===== src/rtl/flag_unit_if.sv =====
// Bundle between the ALU/control side and the flag unit: flag update,
// direct load, stack control, condition query and the resulting status.
interface flag_unit_if #(
    parameter int FLAG_W = 4
);
    logic [FLAG_W-1:0] alu_flags;
    logic              flag_we;
    logic [FLAG_W-1:0] flag_mask;
    logic              fr_load;
    logic [FLAG_W-1:0] fr_wdata;
    logic              push;
    logic              pop;
    logic              err_clr;
    logic [3:0]        cond;
    logic [FLAG_W-1:0] fr;
    logic              cond_true;
    logic              stack_full;
    logic              stack_empty;
    logic              stack_err;

    modport master (
        output alu_flags, flag_we, flag_mask, fr_load, fr_wdata,
               push, pop, err_clr, cond,
        input  fr, cond_true, stack_full, stack_empty, stack_err
    );

    modport slave (
        input  alu_flags, flag_we, flag_mask, fr_load, fr_wdata,
               push, pop, err_clr, cond,
        output fr, cond_true, stack_full, stack_empty, stack_err
    );
endinterface


===== src/rtl/flag_unit.sv =====
// Architectural flag register {N,Z,C,V} with masked ALU update, a small
// save/restore LIFO for interrupts and PUSHF/POPF, and branch condition decode.
module flag_unit #(
    parameter int FLAG_W      = 4,
    parameter int STACK_DEPTH = 4
) (
    input logic        clk,
    input logic        rst,
    flag_unit_if.slave bus
);
    localparam int AW = $clog2(STACK_DEPTH);
    localparam int CW = $clog2(STACK_DEPTH + 1);

    logic [FLAG_W-1:0] fr_reg, fr_next;
    logic [CW-1:0]     count_reg, count_next;
    logic              err_reg, err_next;
    logic [FLAG_W-1:0] stack_mem [STACK_DEPTH];

    logic [FLAG_W-1:0] masked_fr;
    logic [FLAG_W-1:0] top_val;
    logic [AW-1:0]     top_idx;
    logic [AW-1:0]     wr_idx;
    logic              is_full, is_empty;
    logic              do_push, do_pop, do_swap, stack_we, err_set;

    genvar gi;
    generate
        for (gi = 0; gi < FLAG_W; gi++) begin : g_mask
            assign masked_fr[gi] = bus.flag_mask[gi] ? bus.alu_flags[gi] : fr_reg[gi];
        end
    endgenerate

    assign is_full  = (count_reg == CW'(STACK_DEPTH));
    assign is_empty = (count_reg == '0);
    assign top_idx  = AW'(count_reg - CW'(1));
    assign top_val  = stack_mem[top_idx];

    // Push+pop on an empty stack degrades to a plain push; the ignored pop flags an error.
    always_comb begin
        do_swap  = bus.push && bus.pop && !is_empty;
        do_pop   = bus.pop && !bus.push && !is_empty;
        do_push  = bus.push && ((!bus.pop && !is_full) || (bus.pop && is_empty));
        err_set  = (bus.push && !bus.pop && is_full) || (bus.pop && is_empty);
        stack_we = do_push || do_swap;
        wr_idx   = do_swap ? top_idx : AW'(count_reg);
    end

    always_comb begin
        fr_next = fr_reg;
        if (do_pop || do_swap) begin
            fr_next = top_val;
        end else if (bus.fr_load) begin
            fr_next = bus.fr_wdata;
        end else if (bus.flag_we) begin
            fr_next = masked_fr;
        end
    end

    always_comb begin
        count_next = count_reg;
        if (do_push) begin
            count_next = count_reg + CW'(1);
        end else if (do_pop) begin
            count_next = count_reg - CW'(1);
        end
    end

    assign err_next = err_set ? 1'b1 : (bus.err_clr ? 1'b0 : err_reg);

    always_ff @(posedge clk or posedge rst) begin
        if (rst) begin
            fr_reg    <= '0;
            count_reg <= '0;
            err_reg   <= 1'b0;
        end else begin
            fr_reg    <= fr_next;
            count_reg <= count_next;
            err_reg   <= err_next;
        end
    end

    // Storage holds the pre-update FR; contents are meaningless after reset.
    always_ff @(posedge clk) begin
        if (stack_we) begin
            stack_mem[wr_idx] <= fr_reg;
        end
    end

    logic flag_n, flag_z, flag_c, flag_v;
    logic cond_val;

    assign flag_n = fr_reg[3];
    assign flag_z = fr_reg[2];
    assign flag_c = fr_reg[1];
    assign flag_v = fr_reg[0];

    always_comb begin
        cond_val = 1'b0;
        case (bus.cond)
            4'h0: cond_val = 1'b1;
            4'h1: cond_val = flag_z;
            4'h2: cond_val = !flag_z;
            4'h3: cond_val = flag_c;
            4'h4: cond_val = !flag_c;
            4'h5: cond_val = flag_n;
            4'h6: cond_val = !flag_n;
            4'h7: cond_val = flag_v;
            4'h8: cond_val = !flag_v;
            4'h9: cond_val = !flag_c && !flag_z;
            4'hA: cond_val = flag_c || flag_z;
            4'hB: cond_val = (flag_n == flag_v);
            4'hC: cond_val = (flag_n != flag_v);
            4'hD: cond_val = !flag_z && (flag_n == flag_v);
            4'hE: cond_val = flag_z || (flag_n != flag_v);
            default: cond_val = 1'b0;
        endcase
    end

    assign bus.fr          = fr_reg;
    assign bus.cond_true   = cond_val;
    assign bus.stack_full  = is_full;
    assign bus.stack_empty = is_empty;
    assign bus.stack_err   = err_reg;
endmodule


===== src/flat_wrapper.sv =====
// flat-port wrapper written by rule: the top's interface ports become plain ports
module flag_unit_flat 
#(
    parameter int FLAG_W      = 4,
    parameter int STACK_DEPTH = 4
)
  (clk, rst, bus_alu_flags, bus_flag_we, bus_flag_mask, bus_fr_load, bus_fr_wdata, bus_push, bus_pop, bus_err_clr, bus_cond, bus_fr, bus_cond_true, bus_stack_full, bus_stack_empty, bus_stack_err);
  flag_unit_if #(.FLAG_W(FLAG_W)) bus_i ();
  input logic clk;
  input logic rst;
  input wire logic [$bits(bus_i.alu_flags)-1:0] bus_alu_flags;
  input wire logic [$bits(bus_i.flag_we)-1:0] bus_flag_we;
  input wire logic [$bits(bus_i.flag_mask)-1:0] bus_flag_mask;
  input wire logic [$bits(bus_i.fr_load)-1:0] bus_fr_load;
  input wire logic [$bits(bus_i.fr_wdata)-1:0] bus_fr_wdata;
  input wire logic [$bits(bus_i.push)-1:0] bus_push;
  input wire logic [$bits(bus_i.pop)-1:0] bus_pop;
  input wire logic [$bits(bus_i.err_clr)-1:0] bus_err_clr;
  input wire logic [$bits(bus_i.cond)-1:0] bus_cond;
  output wire logic [$bits(bus_i.fr)-1:0] bus_fr;
  output wire logic [$bits(bus_i.cond_true)-1:0] bus_cond_true;
  output wire logic [$bits(bus_i.stack_full)-1:0] bus_stack_full;
  output wire logic [$bits(bus_i.stack_empty)-1:0] bus_stack_empty;
  output wire logic [$bits(bus_i.stack_err)-1:0] bus_stack_err;
  assign bus_i.alu_flags = bus_alu_flags;
  assign bus_i.flag_we = bus_flag_we;
  assign bus_i.flag_mask = bus_flag_mask;
  assign bus_i.fr_load = bus_fr_load;
  assign bus_i.fr_wdata = bus_fr_wdata;
  assign bus_i.push = bus_push;
  assign bus_i.pop = bus_pop;
  assign bus_i.err_clr = bus_err_clr;
  assign bus_i.cond = bus_cond;
  assign bus_fr = bus_i.fr;
  assign bus_cond_true = bus_i.cond_true;
  assign bus_stack_full = bus_i.stack_full;
  assign bus_stack_empty = bus_i.stack_empty;
  assign bus_stack_err = bus_i.stack_err;
  flag_unit #(.FLAG_W(FLAG_W), .STACK_DEPTH(STACK_DEPTH)) u_core (.clk(clk), .rst(rst), .bus(bus_i));
endmodule

===== config.mk =====
export PLATFORM = asap7
export DESIGN_NAME = flag_unit_flat
export DESIGN_NICKNAME = d
export VERILOG_FILES = /design/src/rtl/flag_unit_if.sv /design/src/rtl/flag_unit.sv /design/src/flat_wrapper.sv
export SDC_FILE = /design/constraint.sdc
export NUM_CORES = 1
export LEC_CHECK = 0
export BUFFER_PORTS_ARGS = -buffer_cell BUFx4_ASAP7_75t_R
export CAP_MARGIN = 15
export CORE_AREA = 1.5 1.5 10.5 10.7
export CORNER = BC
export DETAILED_ROUTE_END_ITERATION = 8
export DIE_AREA = 0 0 12 12.2
export MAX_ROUTING_LAYER = M5
export SLEW_MARGIN = 20
export SYNTH_ARGS = -nofsm -noshare
export SYNTH_HDL_FRONTEND = slang
export SYNTH_SLANG_ARGS = --single-unit
export TNS_END_PERCENT = 30

===== constraint.sdc =====
# times in ps, capacitances in fF
create_clock -name clk -period 322 [get_ports clk]
set_input_delay 64.4 -clock clk [delete_from_list [all_inputs] [get_ports clk]]
set_output_delay 64.4 -clock clk [all_outputs]
set_load 1 [all_outputs]

===== asap7_excerpts/config.mk =====
# From asap7/config.mk (excerpt)
# The design's config.mk overrides what is set with ?=.
export DONT_USE_CELLS          = *x1p*_ASAP7* *xp*_ASAP7*
export DONT_USE_CELLS          += SDF* ICG*
export PLACE_DENSITY ?= 0.60
export MIN_ROUTING_LAYER       ?= M2
export MIN_CLK_ROUTING_LAYER   ?= M4
export MAX_ROUTING_LAYER       ?= M7

===== asap7_excerpts/tech.lef =====
# From asap7/lef/asap7_tech_1x_201209.lef (excerpt)
LAYER M2
  TYPE ROUTING ;
  DIRECTION HORIZONTAL ;
  WIDTH 0.018 ;
  PITCH 0.045 0.036 ;
END M2
LAYER M3
  TYPE ROUTING ;
  DIRECTION VERTICAL ;
  PITCH 0.036 ;
  WIDTH 0.018 ;
END M3
LAYER M4
  TYPE ROUTING ;
  DIRECTION HORIZONTAL ;
  PITCH 0.048 ;
  WIDTH 0.024 ;
END M4
LAYER M5
  TYPE ROUTING ;
  DIRECTION VERTICAL ;
  PITCH 0.048 ;
  WIDTH 0.024 ;
END M5
LAYER M6
  TYPE ROUTING ;
  DIRECTION HORIZONTAL ;
  PITCH 0.064 ;
  WIDTH 0.032 ;
END M6
LAYER M7
  TYPE ROUTING ;
  DIRECTION VERTICAL ;
  PITCH 0.064 ;
  WIDTH 0.032 ;
  TYPE ROUTING ;
  DIRECTION VERTICAL ;
END M7
# From asap7/lef/asap7sc7p5t_28_R_1x_220121a.lef (excerpt)
SITE asap7sc7p5t
  CLASS CORE ;
  SIZE 0.054 BY 0.270 ;
END asap7sc7p5t

===== asap7_excerpts/setRC.tcl =====
# From asap7/setRC.tcl (excerpt)
# Resistance in kohm and capacitance in fF, per um of wire. Final timing uses extracted values instead.
set_layer_rc -layer M2 -resistance 4.62311E-02 -capacitance 1.84542E-01
set_layer_rc -layer M3 -resistance 3.63251E-02 -capacitance 1.53955E-01
set_layer_rc -layer M4 -resistance 2.03083E-02 -capacitance 1.89434E-01
set_layer_rc -layer M5 -resistance 1.93005E-02 -capacitance 1.71593E-01
set_layer_rc -layer M6 -resistance 1.18619E-02 -capacitance 1.76146E-01
set_layer_rc -layer M7 -resistance 1.25311E-02 -capacitance 1.47030E-01
set_wire_rc -signal -resistance 3.23151E-02 -capacitance 1.73323E-01
set_wire_rc -clock -resistance 5.13971E-02 -capacitance 1.44549E-01

===== asap7_excerpts/cells.lib =====
/* Excerpt of the cell library that the flow read, with its values unchanged. Cells: for some kinds
   of gate, the type with the most total area after synthesis of the first run. It also covers part
   of the worst setup path after synthesis of the first run. Some of that path's arcs have their
   delay table, with only the index points near the path's slews and loads. Where several tables fit
   an arc's edges, the slowest sets its delay; tables that set no delay on this path are left out.
   Further tables are examples, with their first few index points only. Units and nominal
   conditions, the same in each file, are given once. Everything else is left out. */
/* asap7/lib/NLDM/asap7sc7p5t_AO_RVT_FF_nldm_211120.lib.gz */
library (asap7sc7p5t_AO_RVT_FF_nldm_211120) {
  delay_model : table_lookup;
  capacitive_load_unit (1,ff);
  leakage_power_unit : "1pW";
  time_unit : "1ps";
  voltage_unit : "1V";
  nom_temperature : 0;
  nom_voltage : 0.77;
  operating_conditions (PVT_0P77V_0C) {
    process : 1;
    temperature : 0;
    voltage : 0.77;
  }
  lu_table_template (delay_template_7x7_x1) {
    variable_1 : input_net_transition;
    variable_2 : total_output_net_capacitance;
  }
  cell (AO32x1_ASAP7_75t_R) {
    area : 0.11664;
    pin (Y) {
      direction : output;
      function : "(A1 * A2 * A3) + (B1 * B2)";
      max_capacitance : 46.08;
      timing () {
        related_pin : "A3";
        timing_sense : positive_unate;
        timing_type : combinational;
        when : "(A1 * A2 * B1 * !B2)";
        cell_fall (delay_template_7x7_x1) {
          index_1 ("5, 10");
          index_2 ("0.72, 1.44, 2.88");
          values ( \
            "21.8081, 24.2785, 28.3827", \
            "22.9858, 25.4616, 29.5861" \
          );
        }
      }
    }
    pin (A1) {
      direction : input;
      capacitance : 0.555933;
    }
    pin (A2) {
      direction : input;
      capacitance : 0.469737;
    }
    pin (A3) {
      direction : input;
      capacitance : 0.517448;
    }
    pin (B1) {
      direction : input;
      capacitance : 0.485909;
    }
    pin (B2) {
      direction : input;
      capacitance : 0.443089;
    }
  }
}
/* asap7/lib/NLDM/asap7sc7p5t_INVBUF_RVT_FF_nldm_220122.lib.gz */
library (asap7sc7p5t_INVBUF_RVT_FF_nldm_211120) {
  lu_table_template (delay_template_7x7_x1) {
    variable_1 : input_net_transition;
    variable_2 : total_output_net_capacitance;
  }
  cell (BUFx3_ASAP7_75t_R) {
    area : 0.08748;
    pin (Y) {
      direction : output;
      function : "A";
      max_capacitance : 92.16;
      timing () {
        related_pin : "A";
        timing_sense : positive_unate;
        timing_type : combinational;
        cell_fall (delay_template_7x7_x1) {
          index_1 ("5, 10, 20");
          index_2 ("2.88, 5.76");
          values ( \
            "13.7857, 16.5021", \
            "15.4008, 18.1104", \
            "18.4813, 21.196" \
          );
        }
      }
    }
    pin (A) {
      direction : input;
      capacitance : 0.693513;
    }
  }
  cell (INVx1_ASAP7_75t_R) {
    area : 0.04374;
    pin (Y) {
      direction : output;
      function : "!A";
      max_capacitance : 46.08;
      timing () {
        related_pin : "A";
        timing_sense : negative_unate;
        timing_type : combinational;
        cell_rise (delay_template_7x7_x1) {
          index_1 ("10, 20");
          index_2 ("1.44, 2.88");
          values ( \
            "8.77241, 12.5882", \
            "11.5546, 16.0743" \
          );
        }
      }
    }
    pin (A) {
      direction : input;
      capacitance : 0.683716;
    }
  }
}
/* asap7/lib/NLDM/asap7sc7p5t_OA_RVT_FF_nldm_211120.lib.gz */
library (asap7sc7p5t_OA_RVT_FF_nldm_211120) {
  lu_table_template (delay_template_7x7_x1) {
    variable_1 : input_net_transition;
    variable_2 : total_output_net_capacitance;
  }
  cell (OA21x2_ASAP7_75t_R) {
    area : 0.10206;
    leakage_power () {
      value : 118.393;
    }
    pin (Y) {
      direction : output;
      function : "(A1 * B) + (A2 * B)";
      max_capacitance : 92.16;
      timing () {
        related_pin : "A2";
        timing_sense : positive_unate;
        timing_type : combinational;
        cell_rise (delay_template_7x7_x1) {
          index_1 ("10, 20");
          index_2 ("1.44, 2.88");
          values ( \
            "16.5926, 19.1316", \
            "19.3188, 21.8512" \
          );
        }
      }
    }
    pin (A1) {
      direction : input;
      capacitance : 0.618357;
    }
    pin (A2) {
      direction : input;
      capacitance : 0.64849;
    }
    pin (B) {
      direction : input;
      capacitance : 0.636321;
    }
  }
  cell (OAI21x1_ASAP7_75t_R) {
    area : 0.11664;
    pin (Y) {
      direction : output;
      function : "(!A1 * !A2) + (!B)";
      max_capacitance : 46.08;
      timing () {
        related_pin : "A2";
        timing_sense : negative_unate;
        timing_type : combinational;
        cell_fall (delay_template_7x7_x1) {
          index_1 ("5, 10");
          index_2 ("0.72, 1.44, 2.88");
          values ( \
            "6.1407, 7.62529, 10.5357", \
            "7.03989, 8.62288, 11.5487" \
          );
        }
      }
    }
    pin (A1) {
      direction : input;
      capacitance : 1.23921;
    }
    pin (A2) {
      direction : input;
      capacitance : 1.07892;
    }
    pin (B) {
      direction : input;
      capacitance : 1.37889;
    }
  }
}
/* asap7/lib/NLDM/asap7sc7p5t_SIMPLE_RVT_FF_nldm_211120.lib.gz */
library (asap7sc7p5t_SIMPLE_RVT_FF_nldm_250407) {
  lu_table_template (delay_template_7x7) {
    variable_1 : input_net_transition;
    variable_2 : total_output_net_capacitance;
  }
  cell (NAND2x1_ASAP7_75t_R) {
    area : 0.08748;
    cell_leakage_power : 73.0228;
    leakage_power () {
      value : 73.0228;
    }
    pin (Y) {
      direction : output;
      function : "(!A) + (!B)";
      max_capacitance : 46.08;
    }
    pin (A) {
      direction : input;
      capacitance : 1.07898;
    }
    pin (B) {
      direction : input;
      capacitance : 1.08055;
    }
  }
  cell (OR3x1_ASAP7_75t_R) {
    area : 0.08748;
    cell_leakage_power : 72.8067;
    leakage_power () {
      value : 72.8067;
    }
    pin (Y) {
      direction : output;
      function : "(A) + (B) + (C)";
      max_capacitance : 46.08;
    }
    pin (A) {
      direction : input;
      capacitance : 0.653695;
    }
    pin (B) {
      direction : input;
      capacitance : 0.613187;
    }
    pin (C) {
      direction : input;
      capacitance : 0.646268;
    }
  }
  cell (OR4x1_ASAP7_75t_R) {
    area : 0.10206;
    pin (Y) {
      direction : output;
      function : "(A) + (B) + (C) + (D)";
      max_capacitance : 46.08;
      timing () {
        related_pin : "B";
        timing_sense : positive_unate;
        timing_type : combinational;
        cell_fall (delay_template_7x7) {
          index_1 ("5, 10");
          index_2 ("0.72, 1.44");
          values ( \
            "23.7375, 26.6206", \
            "24.6858, 27.5613" \
          );
        }
      }
    }
    pin (A) {
      direction : input;
      capacitance : 0.65693;
    }
    pin (B) {
      direction : input;
      capacitance : 0.613645;
    }
    pin (C) {
      direction : input;
      capacitance : 0.612334;
    }
    pin (D) {
      direction : input;
      capacitance : 0.630443;
    }
  }
}
/* asap7/lib/NLDM/asap7sc7p5t_SEQ_RVT_FF_nldm_220123.lib */
library (asap7sc7p5t_SEQ_RVT_FF_nldm_220123) {
  power_lut_template (passive_power_template_7x1) {
    variable_1 : input_transition_time;
  }
  cell (DFFHQNx1_ASAP7_75t_R) {
    area : 0.2916;
    leakage_power () {
      value : 150.698;
    }
    pin (QN) {
      direction : output;
      function : "IQN";
      max_capacitance : 46.08;
    }
    pin (CLK) {
      direction : input;
      capacitance : 0.52201;
      internal_power () {
        when : "(!D * !QN)";
        fall_power (passive_power_template_7x1) {
          index_1 ("5, 10, 20");
          values ( \
            "0.729938, 0.724046, 0.718802" \
          );
        }
      }
    }
    pin (D) {
      direction : input;
      capacitance : 0.62135;
    }
    ff (IQN,IQNN) {
      clocked_on : "CLK";
      next_state : "!D";
    }
  }
}

# After elaboration in Yosys (flattened, before gate mapping)
# Memories as Yosys holds them, arrays and structs flattened.
# Index checks and enable logic that the tools add are counted.
dict set report totals {
  mem_count 1
  in_bits 23
  output_inout_bits 8
  ram_bits 16
  regBits 8
}
# memory words word_bits read_ports rd_ports_with_merged_regs write_ports line_no
set memory_table {}
lappend memory_table {u_core.stack_mem 4 4 1 0 1 flag_unit.sv:17} ;# logic [FLAG_W-1:0] stack_mem [STACK_DEPTH];
dict set report classes {
  n_mux 15
  n_addsub 2
  eq_ne 17
  reduce_logical 38
}
# cell count
set ops {}
lappend ops {{== test 4 bit (second input constant)} 7}
lappend ops {{== test 4 x 3 -> 1 bit (second input constant)} 4}
lappend ops {{case mux 1 bit (15 select lines)} 1}
lappend ops {{nonzero test 3 bit} 5}
lappend ops {{2-to-1 mux 4 bit} 3}
lappend ops {{logical AND 1 bit} 11}
lappend ops {{== test 4 x 2 -> 1 bit (second input constant)} 2}
lappend ops {{logical NOT 1 bit} 8}
lappend ops {{2-to-1 mux 1 bit} 8}
lappend ops {{AND reduction 2 bit} 4}
lappend ops {{logical OR 1 bit} 6}
lappend ops {{2-to-1 mux 3 bit} 2}
lappend ops {{== test 4 x 1 -> 1 bit (second input constant)} 1}
lappend ops {{logical NOT 4 bit} 1}
lappend ops {{nonzero test 2 bit} 2}
lappend ops {{adder 3 x 1 -> 3 bit (second input constant)} 1}
lappend ops {{== test 3 bit (second input constant)} 1}
lappend ops {{logical NOT 3 bit} 1}
lappend ops {{subtractor 3 x 1 -> 3 bit (second input constant)} 1}
lappend ops {{2-to-1 mux 2 bit} 1}
lappend ops {{== test 1 bit} 1}
lappend ops {{inequality test 1 bit} 1}

# Depth between registers and ports, before layout
# Gate-level depths: netlist of the first run.
dict set report depth {
  word_depth 8
  mapped_depth 7
}

# Least setup slack after synthesis of the first run
# OpenSTA, ideal clock, no wires.
dict set report synth_path {
  kind {input-to-output}
  from {in bus_cond[0]}
  to {out bus_cond_true}
  slack_ps 93.6
  arrival_time_ps 164.0
  stages 6
  t_required_ps 257.6
  path_cell_list {BUFx3 > INVx1 > OA21x2 > OAI21x1 > AO32x1 > OR4x1}
}
dict set report synth_via {
  elab_chain_len 2
  elab_cells_between_ends 16
}
# item line_no
set synth_rtl {}
lappend synth_rtl {{start: declaration} flat_wrapper.sv:19} ;# input wire logic [$bits(bus_i.cond)-1:0] bus_cond;
lappend synth_rtl {{== test 4 bit (tied with other cells)} flag_unit.sv:99} ;# case (bus.cond)
lappend synth_rtl {{case mux 1 bit (15 select lines) *} flag_unit.sv:99}
lappend synth_rtl {{end: declaration} flat_wrapper.sv:21} ;# output wire logic [$bits(bus_i.cond_true)-1:0] bus_cond_true;
# Every way passes the cells marked *; elsewhere a longest branch is shown, timed or not.

# Worst setup path in the final report of the first run
dict set report layout_path {
  from {reg u_core.fr_reg[3] (netlist: u_core.bus.fr[3])}
  to {out bus_cond_true}
}
dict set report layout_via {
  elab_chain_len 3
  elab_cells_between_ends 6
}
# item line_no
set layout_rtl {}
lappend layout_rtl {{start: declaration} flag_unit.sv:14} ;# logic [FLAG_W-1:0] fr_reg, fr_next;
lappend layout_rtl {{start signal: assignment} flag_unit.sv:76} ;# fr_reg <= fr_next;
lappend layout_rtl {{inequality test 1 bit / == test 1 bit (equally long branches)} -}
lappend layout_rtl {{logical OR 1 bit / logical AND 1 bit (equally long branches)} {flag_unit.sv:114, flag_unit.sv:113}}
lappend layout_rtl {{case mux 1 bit (15 select lines) *} flag_unit.sv:99}
# Marked as above.

# Use of the excerpt's cells after synthesis of the first run
# cell count total_area_um2
set synth_cell_usage {}
lappend synth_cell_usage {DFFHQNx1 16 4.666}
lappend synth_cell_usage {OA21x2 25 2.552}
lappend synth_cell_usage {NAND2x1 24 2.100}
lappend synth_cell_usage {OR3x1 16 1.400}
lappend synth_cell_usage {OAI21x1 8 0.933}
lappend synth_cell_usage {AO32x1 5 0.583}
lappend synth_cell_usage {BUFx3 6 0.525}
lappend synth_cell_usage {INVx1 12 0.525}
lappend synth_cell_usage {OR4x1 1 0.102}
lappend synth_cell_usage {{other types (22)} 78 10.264}
lappend synth_cell_usage {total 191 23.649}

# Cell delays on the worst setup path before layout of the first run
# OpenSTA, ideal clock, no wires.
dict set report synth_path_start {
  kind {input-to-output}
  input_arrival_ps 64.4
}
# cell arc edges in_slew_ps load_cap_fF arc_delay_ps
set synth_path_arcs {}
lappend synth_path_arcs {BUFx3 A->Y fall->fall 0.0 5.75 14.9}
lappend synth_path_arcs {INVx1 A->Y fall->rise 12.7 2.48 12.4}
lappend synth_path_arcs {OA21x2 A2->Y rise->rise 17.7 1.08 18.0}
lappend synth_path_arcs {OAI21x1 A2->Y rise->fall 7.7 0.51 6.2}
lappend synth_path_arcs {AO32x1 A3->Y fall->fall 9.9 0.61 22.6}
lappend synth_path_arcs {OR4x1 B->Y fall->fall 8.2 1.00 25.5}
dict set report synth_capture {
  arrival_time_ps 164.0
  t_required_ps 257.6
  slack_ps 93.6
}

==> impl_summary.md, run 1 <==
Outcome
The flow ran to the end, and the final reports show no timing, DRC or antenna violations.

Logic synthesis
In this run the mean area of a mapped cell was about 0.12 um2. The synthesized design contains 24 register bits. By area the synthesized netlist is led by DFFHQNx1_ASAP7_75t_R, DFFASRHQNx1_ASAP7_75t_R, OA21x2_ASAP7_75t_R. Synthesis instantiated 31 different standard cells from the library. The post-synthesis cell count is about 190. The most area-hungry cell type in the Yosys netlist is DFFHQNx1_ASAP7_75t_R.

The proportion of synthesized chip area in sequential cells is between 30 and 40%. After synthesis the cells add up to 23.6 um2. The total of warnings raised by yosys is 1. The area fraction of the dominant cell type after synthesis is between 15 and 20%.

Power
Net switching is about two fifths of the power. VDD sags by at most about 4000 uV. For this design the static power due to leakage is between 0.015 and 0.02 uW. The clock network accounts for around 7% of the total power.

In this run, flip-flops and latches consume a little over 40% of the power. In this run the power spent charging and discharging nets is about 270 uW. The power density normalized to cell area is ~26,000 nW/um2. The combinational fraction of design power is 52.5%. The total power consumption of the routed design is between 700 and 800 uW. Internal power comes to 439 uW.

STA
The worst path setup slack after routing is ~33 ps. Timing would allow up to around 3.5 GHz. The setup violation total in the final timing report is 0. The final clock period utilization by the worst path is approximately 90%. The number of pins exceeding their max-slew limit in the final report is 0. The clock skew is 2.88 ps.

Setup repair after global routing left no endpoint under its margin. The worst path needs 289 ps of the cycle, external delays included. The number of hold violations in the final report was 0. In this run the tightest slew margin relative to its limit is about 62%. At the pin with the least slew margin, the transition time is 121 ps. The aggregate negative setup slack is 0 ps. Across all hold checks on the routed design, the worst slack comes to approximately 34 ps.

Route
The post-detailed-route count of antenna-violating nets is 0. Dividing the detail-routed wire length by the instance count gives around 1.6 um. For this block, the routed nets add up to 458 um of wire. For this run, the detailed router's first-pass iteration total came to 2. For this run, design rule violations remaining after detail routing come to 0. The detailed router finished its first iteration with 21 violations. Dividing the detail-routed via count by the number of cells gives around 6.0. The detailed router placed approximately 1,700 vias in this run.

Finish
The repair_antennas step left the layout with diodes totalling 0. The number of flip-flops in the largest register is 16. At the end of the flow, the number of nets in the layout was 242. The final instance area is roughly 28 um2.

In the layout the commonest cells are BUFx4_ASAP7_75t_R, OA21x2_ASAP7_75t_R, NAND2x1_ASAP7_75t_R. The proportion of layout cells with a drive suffix above 1 is 38.5%. Relative to the synthesized area, the layout overhead comes to 16.7%. Fill cells in the final layout number just over 400. The library cell used most frequently in the layout, excluding fill and tap cells, is BUFx4_ASAP7_75t_R.

Global route
The global-route usage over all layers is slightly above 5%. The first-pass GRT wire length is around 760 um. The total overflow reported by the global router is 0.

The via count of the first global-routing pass is around 1,600. Entering global routing, the biggest net connects 20 pins.

Place
Once placement finished, the instance area stood at roughly 27 um2. At the placement stage, the worst setup path has a slack of 64.9 ps. The HPWL after detailed placement is ~350 um. The count of buffers from port buffering is 30. Routability-driven placement finished with a final weighted congestion of slightly above 0.5.

Setup path
The category of the worst setup path capture point is a primary output. STA puts the critical path data arrival time at ~220 ps. The number of cell instances on the worst register-to-register path is 5. STA classifies the critical path startpoint as a register. On the critical path the largest part of the delay comes from flip-flops. Data on the critical path is required at its endpoint by 258 ps. The buffers plus inverters on the worst setup path is 2. The largest driver fanout on the critical path is 9. The category of the most critical setup path is reg2out.

The delay of the slowest critical-path stage is slightly below 70 ps. Counting buffers and inverters, the worst setup path is 6 cells deep. The library cell appearing most often on the critical path is OA211x2_ASAP7_75t_R. Among all stages on the critical path, the largest delay is contributed by DFFASRHQNx1_ASAP7_75t_R. Walking the worst path, the cells encountered are INVx4, NAND2x1, OA211x2, OA211x2, OR4x1, BUFx4.

CTS
Buffers inserted during clock tree synthesis total 3. TritonCTS built the clock tree. The number of hold-repair buffers added at the cts stage is 0.

The buffers inserted during post-CTS setup optimization is 0. The buffer cell driving the clock tree root is BUFx2_ASAP7_75t_R. The number of gates resized after CTS is 0. The number of buffers on the longest clock path is 2. The clock edge transition at the registers on the reported setup and hold paths is between 30 and 40 ps. The clock net sink count is 24. The H-tree level count is 1. The later pin in the worst-skew pair is clocked with a latency of ~37 ps.

Worst hold path
The class of the worst hold path is in2reg. Along the worst hold path, the cell count comes to 2.

Die
The floorplan step defined a die boundary enclosing between 100 and 150 um2. In this run the core area contains 33 standard-cell rows. For this configuration, the core starts out at a cell density of between 20% and 30%. The die width is about 12 um.

The area of the core is around 80 um2. The die outline height is approximately 12 um. 31 I/O pins were placed.

Job
Across the run, the number of max-cap violations was 0.
[final cells by class]
| class | instances | area, um2 | area share (%) |
|---|---|---|---|
| multi-input combinational | 134 | 13.4 | 48.4 |
| sequential | 24 | 7.70 | 27.9 |
| timing repair buffer | 30 | 3.06 | 11.1 |
| tap | 66 | 1.92 | 6.97 |
| inverter | 18 | 0.904 | 3.28 |
| tie | 8 | 0.350 | 1.27 |
| clock buffer | 3 | 0.219 | 0.792 |
| clock inverter | 1 | 0.0729 | 0.264 |
[routing by layer]
metal,wire [um],share of wire (%),vias up,GRT usage [%]
M3,193,42,68,6.46
M7,0,0,-,-
M1,-,-,695,-
M5,17,3.7,0,1.28
M4,25,5.5,16,1.04
M6,0,0,0,-
M2,222,48,920,10.1
[metrics by stage]
step,std cells,utilization (%)
after floorplan,198,-
after global placement,280,34.2
after detailed placement,280,34.2
after CTS,284,34.6
after global routing,284,34.6
final,284,34.6
[synth_stat cells]
cell	n
BUFx3_ASAP7_75t_R	6
BUFx12f_ASAP7_75t_R	1
BUFx6f_ASAP7_75t_R	4
AOI22x1_ASAP7_75t_R	2
NOR3x1_ASAP7_75t_R	1
AO21x1_ASAP7_75t_R	15
NOR2x1_ASAP7_75t_R	3
BUFx4f_ASAP7_75t_R	1
TIEHIx1_ASAP7_75t_R	1
AND3x1_ASAP7_75t_R	8
DFFASRHQNx1_ASAP7_75t_R	8
AND2x2_ASAP7_75t_R	8
AND3x2_ASAP7_75t_R	1
AO32x1_ASAP7_75t_R	5
NAND2x1_ASAP7_75t_R	24
INVx2_ASAP7_75t_R	5
NAND2x2_ASAP7_75t_R	1
DFFHQNx1_ASAP7_75t_R	16
INVx1_ASAP7_75t_R	12
OAI21x1_ASAP7_75t_R	8
AND4x1_ASAP7_75t_R	1
OA211x2_ASAP7_75t_R	6
XNOR2x2_ASAP7_75t_R	2
BUFx2_ASAP7_75t_R	2
XNOR2x1_ASAP7_75t_R	2
OR4x1_ASAP7_75t_R	1
OR2x2_ASAP7_75t_R	1
OA21x2_ASAP7_75t_R	25
INVx4_ASAP7_75t_R	1
OR3x1_ASAP7_75t_R	16
AOI21x1_ASAP7_75t_R	4
[cells by family (layout without fill, tap and decap cells)]
family	count (synthesis)	count (layout)	share of synthesized area [%]
simple gates	65	65	24.8
compound gates	65	65	28.9
other cells	1	8	0.185
flops	24	24	32.6
xor+xnor	4	4	2.84
buf+inv	32	52	10.7
[power groups by stage]
| stage | Sequential [uW] | Clock (uW) | Combinational (uW) |
|---|---|---|---|
| CTS | 289 | 52.7 | 376 |
| finish | 287 | 51.0 | 374 |
| detailed placement | 293 | 0 | 374 |
| floorplan | 249 | 0 | 381 |
| global placement | 294 | 0 | 373 |
| global route | 294 | 55.0 | 393 |
[path summary, 6_finish.rpt]
kind	startpoint	to	slack, ps
max in group asynchronous	rst	u_core.bus.fr[1]	273
worst max register to register	u_core.count_reg[0]	u_core.stack_mem[1][2]	103
worst min-delay path	bus_err_clr	u_core.bus.stack_err	34
worst min register to register	u_core.bus.stack_err	u_core.bus.stack_err	39
min in group asynchronous	rst	u_core.bus.fr[0]	37
worst max-delay path	u_core.bus.fr[3]	bus_cond_true	33
Note: power is estimated with default switching activity, not from simulation.
==> run 2: changes to the inputs <==
--- a/config.mk
+++ b/config.mk
@@ -12,6 +12,7 @@
 export DETAILED_ROUTE_END_ITERATION = 8
 export DIE_AREA = 0 0 12 12.2
 export MAX_ROUTING_LAYER = M5
+export REMOVE_ABC_BUFFERS = 1
 export SLEW_MARGIN = 20
 export SYNTH_ARGS = -nofsm -noshare
 export SYNTH_HDL_FRONTEND = slang
==> constraint.sdc (replaced) <==
# times in ps, capacitances in fF
create_clock -name clk -period 250 [get_ports clk]
set_input_delay 50 -clock clk [delete_from_list [all_inputs] [get_ports clk]]
set_output_delay 50 -clock clk [all_outputs]
set_load 1 [all_outputs]
==> impl_summary.md, run 2 (same netlist as run 1, synthesis figures left out) <==
CTS
For this design, the CTS-stage hold fixing added 0 buffers. The clock insertion delay at the later pin of the skew report is approximately 37 ps. The TritonCTS buffer count is 3. After clock tree synthesis, the clock-pin slew on the worst setup and hold paths is between 20 and 30 ps. The number of buffers on the longest clock path is 2. CTS saw 24 sinks. The TritonCTS clock tree is done.

In this run the clock root is driven by a BUFx2_ASAP7_75t_R. The H-tree level count is 1.

Finish
The number of flip-flops in the largest register is 16. The count of nets after finishing is roughly 250. The final instance area is about 29 um2. The top cell types in the final layout, fill and taps aside, are BUFx4_ASAP7_75t_R, OA21x2_ASAP7_75t_R, NAND2x1_ASAP7_75t_R. The library cell used most frequently in the layout, excluding fill and tap cells, is BUFx4_ASAP7_75t_R.

The number of inserted diodes is 0. The proportion of layout cells with a drive suffix above 1 is approximately two fifths. The final cell utilization of the core is around 36%. Compared with the post-synthesis result, the final layout area differs by 21.4%.

Global route
The maximum number of pins on one net before global-route repair is 20. The M2 demand-to-capacity share in global routing is 9.60%. Global routing consumed, on the M4 layer, 1.12% of the routing resources. The first-pass GRT wire length is slightly below 800 um. Global routing consumed, on the M3 layer, between 7 and 8% of the routing resources. The via count of the first global-routing pass is around 1,600. The total overflow reported by the global router is 0.

For this run, the total global-route usage over all layers was measured as 5.25%. The busiest metal layer after global routing is M2.

Power
The highest ir drop seen on vdd is 5380 uV. The power density normalized to cell area is 33,800 nW/um2. The total power consumption of the routed design is around 1000 uW. The total leakage power is between 0.015 and 0.02 uW.

Setup path
The critical register-to-register path endpoint is u_core.stack_mem[3][3]. STA classifies the critical path startpoint as a register. The number of cell instances on the worst register-to-register path is 6.

The minimum setup slack among reg-to-reg paths is about 62 ps. The category of the worst setup path capture point is a primary output. The largest driver fanout on the critical path is 4. The category of the most critical setup path is reg2out. The launch instance of the worst register-to-register path is u_core.count_reg[0]. The worst path required time is 200 ps. The data arrival time of the worst path is ~200 ps.

STA
Setup violations remaining at the end of the flow were counted as 1. Setup total negative slack on the finished layout was measured at -1.71 ps. The number of pins exceeding their max-slew limit in the final report is 0. For the pin with the worst max-slew slack, the measured transition is 68.5 ps. Timing would allow up to slightly below 4 GHz. Setup repair after global routing could not meet its margin everywhere. Of the available clock period, the critical path in the final layout requires 101%. Once routing completed, OpenROAD measured the worst setup slack at -1.71 ps. The tightest hold margin is 19.2 ps. The number of hold violations in the final report came to 0. In this run the tightest slew margin relative to its limit is approximately four fifths. The clock skew is 3.96 ps.

The routed design could run at a clock period as short as around 250 ps.

Worst hold path
The worst hold path stage count is 2. The startpoint identified for the worst hold timing path is bus_err_clr. The worst hold path terminates at u_core.bus.stack_err. The class of the worst hold path is in2reg.

Die
The full die area is between 100 and 150 um2. In this run the count of I/O pins placed on the die edge is 31. The starting utilization of the core area is just under 30%. After floorplanning, the core was divided into 33 placement rows.

The area of the core is around 80 um2. The die width is roughly 12 um. The die is about 12 um tall.

Outcome
The flow ran to the end, but the final reports show violations. The checks that failed: setup timing.

Route
The final layout contains routed wiring with a total length of approximately 480 um. The detail route stage leaves a number of antenna-violating nets equal to 0. The DRC violation total after the first TritonRoute iteration is 60. Detailed routing inserted a total of between 1,500 and 2,000 vias. After detailed routing, the number of remaining DRC violations is 0. Dividing the detail-routed wire length by the instance count gives about 1.6 um. The first-pass detailed-route iteration total is 4. After detailed routing, the number of vias per cell comes to 5.92.

Place
The routability congestion estimate from global placement is around 0.52. The count of buffers from port buffering is 30. Detailed placement finished with a half-perimeter wire length of roughly 370 um. The placed standard-cell area is roughly 27 um2.

Job
The number of max-cap violations is 0.
run 2: worst max path at each step:
stage	start	end	slack, ps	depth (start not counted)
2_1_floorplan	u_core.bus.fr[3]	bus_cond_true	46	5
3_3_place_gp	bus_cond[1]	bus_cond_true	22	6
3_5_place_dp	bus_cond[1]	bus_cond_true	22	6
4_1_cts	u_core.bus.fr[3]	bus_cond_true	-9	6
5_1_grt	u_core.bus.fr[3]	bus_cond_true	-9	7
6_report	u_core.bus.fr[3]	bus_cond_true	-2	7
run 2: power breakdown:
group	switching, uW	internal (uW)	leakage, uW
clock network	42.4	21.5	0.000174
registers	53.9	262	0.00320
logic	264	327	0.0131
run 2: per-layer routing:
layer  share of wire, %  vias to the layer above  wire length [um]
M6                    0                        0                 0
M7                    0                        -                 0
M3                   46                       68               220
M2                   44                      947               211
M4                  7.3                       14                35
M1                    -                      717                 -
M5                  2.9                        0                14
run 2: worst max-delay path, cell delays in order, from the launching register on:
cell	delay, ps
DFFASRHQNx1_ASAP7_75t_R	42
BUFx3_ASAP7_75t_R	19
BUFx3_ASAP7_75t_R	15
AND3x1_ASAP7_75t_R	10
OA21x2_ASAP7_75t_R	16
OA211x2_ASAP7_75t_R	21
OR4x1_ASAP7_75t_R	28
BUFx4f_ASAP7_75t_R	14
run 2: final cells by class:
type / count / area (um2)
Clock buffer: 4 / 0.292
Fill cell: 416 / 51.2
Inverter: 18 / 0.919
Multi-Input combinational cell: 134 / 13.4
Sequential cell: 24 / 7.70
Tap cell: 66 / 1.92
Tie cell: 8 / 0.350
Timing Repair Buffer: 41 / 4.16
run 2: what timing repair did:
action,in CTS,in global routing
gates cloned,0,0
endpoints found under the setup margin,1,1
gates resized for setup,1,1
setup buffers,5,4
pin swaps,2,3
run 2: metrics by stage:
stage	std cells	setup slack, ps
after CTS	291	-8.58
final	295	-1.71
after detailed placement	282	22.0
after global placement	282	21.5
after global routing	295	-8.78
after floorplan	184	46.0
==> run 3: changes to the inputs <==
--- a/config.mk
+++ b/config.mk
@@ -7,11 +7,12 @@
 export LEC_CHECK = 0
 export BUFFER_PORTS_ARGS = -buffer_cell BUFx4_ASAP7_75t_R
 export CAP_MARGIN = 15
-export CORE_AREA = 1.5 1.5 10.5 10.7
+export CORE_AREA = 1.5 1.5 8.5 8.7
 export CORNER = BC
 export DETAILED_ROUTE_END_ITERATION = 8
-export DIE_AREA = 0 0 12 12.2
+export DIE_AREA = 0 0 10 10.2
 export MAX_ROUTING_LAYER = M5
+export PLACE_DENSITY = 0.75
 export REMOVE_ABC_BUFFERS = 1
 export SLEW_MARGIN = 20
 export SYNTH_ARGS = -nofsm -noshare
==> impl_summary.md, run 3 (same netlist as run 1, synthesis figures left out) <==
STA
The number of pins exceeding their max-slew limit in the final report is 0. On the final layout, the worst clock skew is 4.03 ps. In this run the tightest slew margin relative to its limit is just under 80%.

Based on the critical path, the design can be clocked at up to 3.91 GHz. The setup violation total in the final timing report is 1. For the finished layout, the period the worst path requires is 256 ps.

For the pin with the worst max-slew slack, the measured transition is approximately 70 ps. Once routing completed, OpenROAD measured the worst setup slack at -5.95 ps. The number of hold violations in the final report was 0. Setup repair after global routing could not meet its margin everywhere.

The aggregate negative setup slack is -5.95 ps. The final clock period utilization by the worst path is 102%.

Finish
The count of nets after finishing is about 250. The number of inserted diodes is 0. Compared with the post-synthesis result, the final layout area differs by 18.9%. The commonest non-fill, non-tap cell in the layout is BUFx4_ASAP7_75t_R. Leaving out fill and tap cells, the most frequent cells in the layout are BUFx4_ASAP7_75t_R, OA21x2_ASAP7_75t_R, NAND2x1_ASAP7_75t_R.

The register with the most flip-flops in the layout has 16 of them. Cells with a size suffix above 1 make up approximately 40% of the layout.

Worst hold path
The worst hold path was traced through 2 stages. The hold-critical path endpoint is u_core.bus.stack_err. The worst hold path begins at bus_err_clr. The class of the worst hold path is in2reg.

Die
The core region is between 40 and 50 um2. The site row count is 26. The starting utilization of the core area is 48.4%. The I/O pin count is 31.

The full die area is roughly 100 um2. In this run the horizontal extent of the chip is 10 um. The die is between 10 and 15 um tall.

Place
The count of buffers from port buffering is 30. Once detailed placement completed, the half-perimeter wirelength came to between 300 and 400 um. The post-place setup slack is roughly 22 ps. The routability congestion estimate from global placement is 0.572.

Setup path
The launch instance of the worst register-to-register path is u_core.count_reg[1]. The worst path required time is 200 ps. The critical path contains buffers and inverters numbering 2 combined. STA classifies the critical path endpoint as a primary output.

The number of cell instances on the worst register-to-register path is 4. Among cell families on the critical path, the largest total delay comes from flip-flops. Along the worst path, the maximum fanout reaches 3. For the worst setup path, the data arrival time is a little over 200 ps.

The critical-path cell with the highest stage delay is DFFASRHQNx1_ASAP7_75t_R. The critical register-to-register path endpoint is u_core.stack_mem[0][2]. The minimum setup slack among reg-to-reg paths is around 57 ps.

The category of the most critical setup path is reg2out. The worst setup path is launched from a register. The critical path goes through BUFx3, XNOR2x1, AOI22x1, OA21x2, NOR3x1, OR4x1, BUFx4f. The critical path runs through a total of 7 cells. The delay of the slowest critical-path stage is roughly 48 ps.

Route
After the first detailed-routing iteration, the DRC count stood at 53. Dividing the detail-routed wire length by the instance count gives around 1.6 um. After detailed routing, the number of remaining DRC violations is 0. The number of vias after detailed routing is ~1,700. The first-pass detailed-route iteration total is 2. The total detailed-routing wirelength is about 440 um. The post-detailed-route count of antenna-violating nets is 0. The post-detailed-route via-to-cell ratio is between 6 and 7.

CTS
TritonCTS built the clock tree. After clock tree synthesis, the clock-pin slew on the worst setup and hold paths is around 32 ps. The buffer cell driving the clock tree root is BUFx2_ASAP7_75t_R. In this run the number of H-tree levels came out at 1. The later pin in the worst-skew pair is clocked with a latency of around 37 ps. The clock net sink count is 24. The longest clock path from root to sink contains 2 buffers. The TritonCTS buffer count is 3.

Global route
The total overflow reported by the global router is 0. The via count of the first global-routing pass came to between 1,500 and 2,000. Entering global routing, the biggest net connects 20 pins. The first global-routing pass estimated roughly 730 um of wire.

For this run, the total global-route usage over all layers was measured as 7.20%.

Power
The total power consumption of the routed design is about 960 uW. The highest ir drop seen on vdd is around 6200 uV. The power density normalized to cell area is 34,100 nW/um2. The total leakage power is roughly 0.016 uW.

Outcome
The final reports fail on setup timing. The flow ran to the end, but the final reports show violations.

Job
Across the run, the number of max-cap violations was 0.
-- run 3: how the worst max path moves through the flow --
stage / startpoint / endpoint / slack (ps)
floorplan: u_core.bus.fr[3] / bus_cond_true / 46
global placement: bus_cond[1] / bus_cond_true / 22
detailed placement: bus_cond[1] / bus_cond_true / 22
CTS: u_core.bus.fr[3] / bus_cond_true / -8
global route: u_core.bus.fr[3] / bus_cond_true / -13
finish: u_core.bus.fr[3] / bus_cond_true / -6
-- run 3: cell type report --
| class | count | area (um2) |
|---|---|---|
| fillers | 281 | 20.8 |
| multi-input cells | 134 | 13.4 |
| flip-flops and latches | 24 | 7.70 |
| repair buffers | 39 | 3.98 |
| well taps | 52 | 1.52 |
| inverters | 18 | 0.904 |
| tie cells | 8 | 0.350 |
| clock buffers | 3 | 0.219 |
| clock inverters | 1 | 0.0729 |
-- run 3: metrics by stage --
stage / util, % / instance area (um2) / std cells / hold slack [ps]
after floorplan: - / 22.3 / 184 / 36.9
after global placement: 55.4 / 27.1 / 268 / 38.1
after detailed placement: 55.4 / 27.1 / 268 / 38.7
after CTS: 57.5 / 28.1 / 279 / 18.6
after global routing: 57.5 / 28.1 / 279 / 16.5
final: 57.5 / 28.1 / 279 / 19.5
-- run 3: report_power, final --
group	switching [uW]	internal [uW]	total [uW]
Clock	46.4	18.8	65.2
Combinational	248	319	567
Sequential	64.7	262	327
-- run 3: per-layer routing --
metal | global-route usage [%] | routed length (um)
M2 | 13.2 | 194
M3 | 10.5 | 200
M4 | 1.47 | 33
M5 | 1.65 | 14
M6 | - | 0
M7 | - | 0
-- run 3: repair_timing --
item                       CTS  global route
hold buffers                 0             0
gates resized for setup      1             0
setup endpoints to repair    1             1
setup buffers                7             0
pin swaps                    4             4
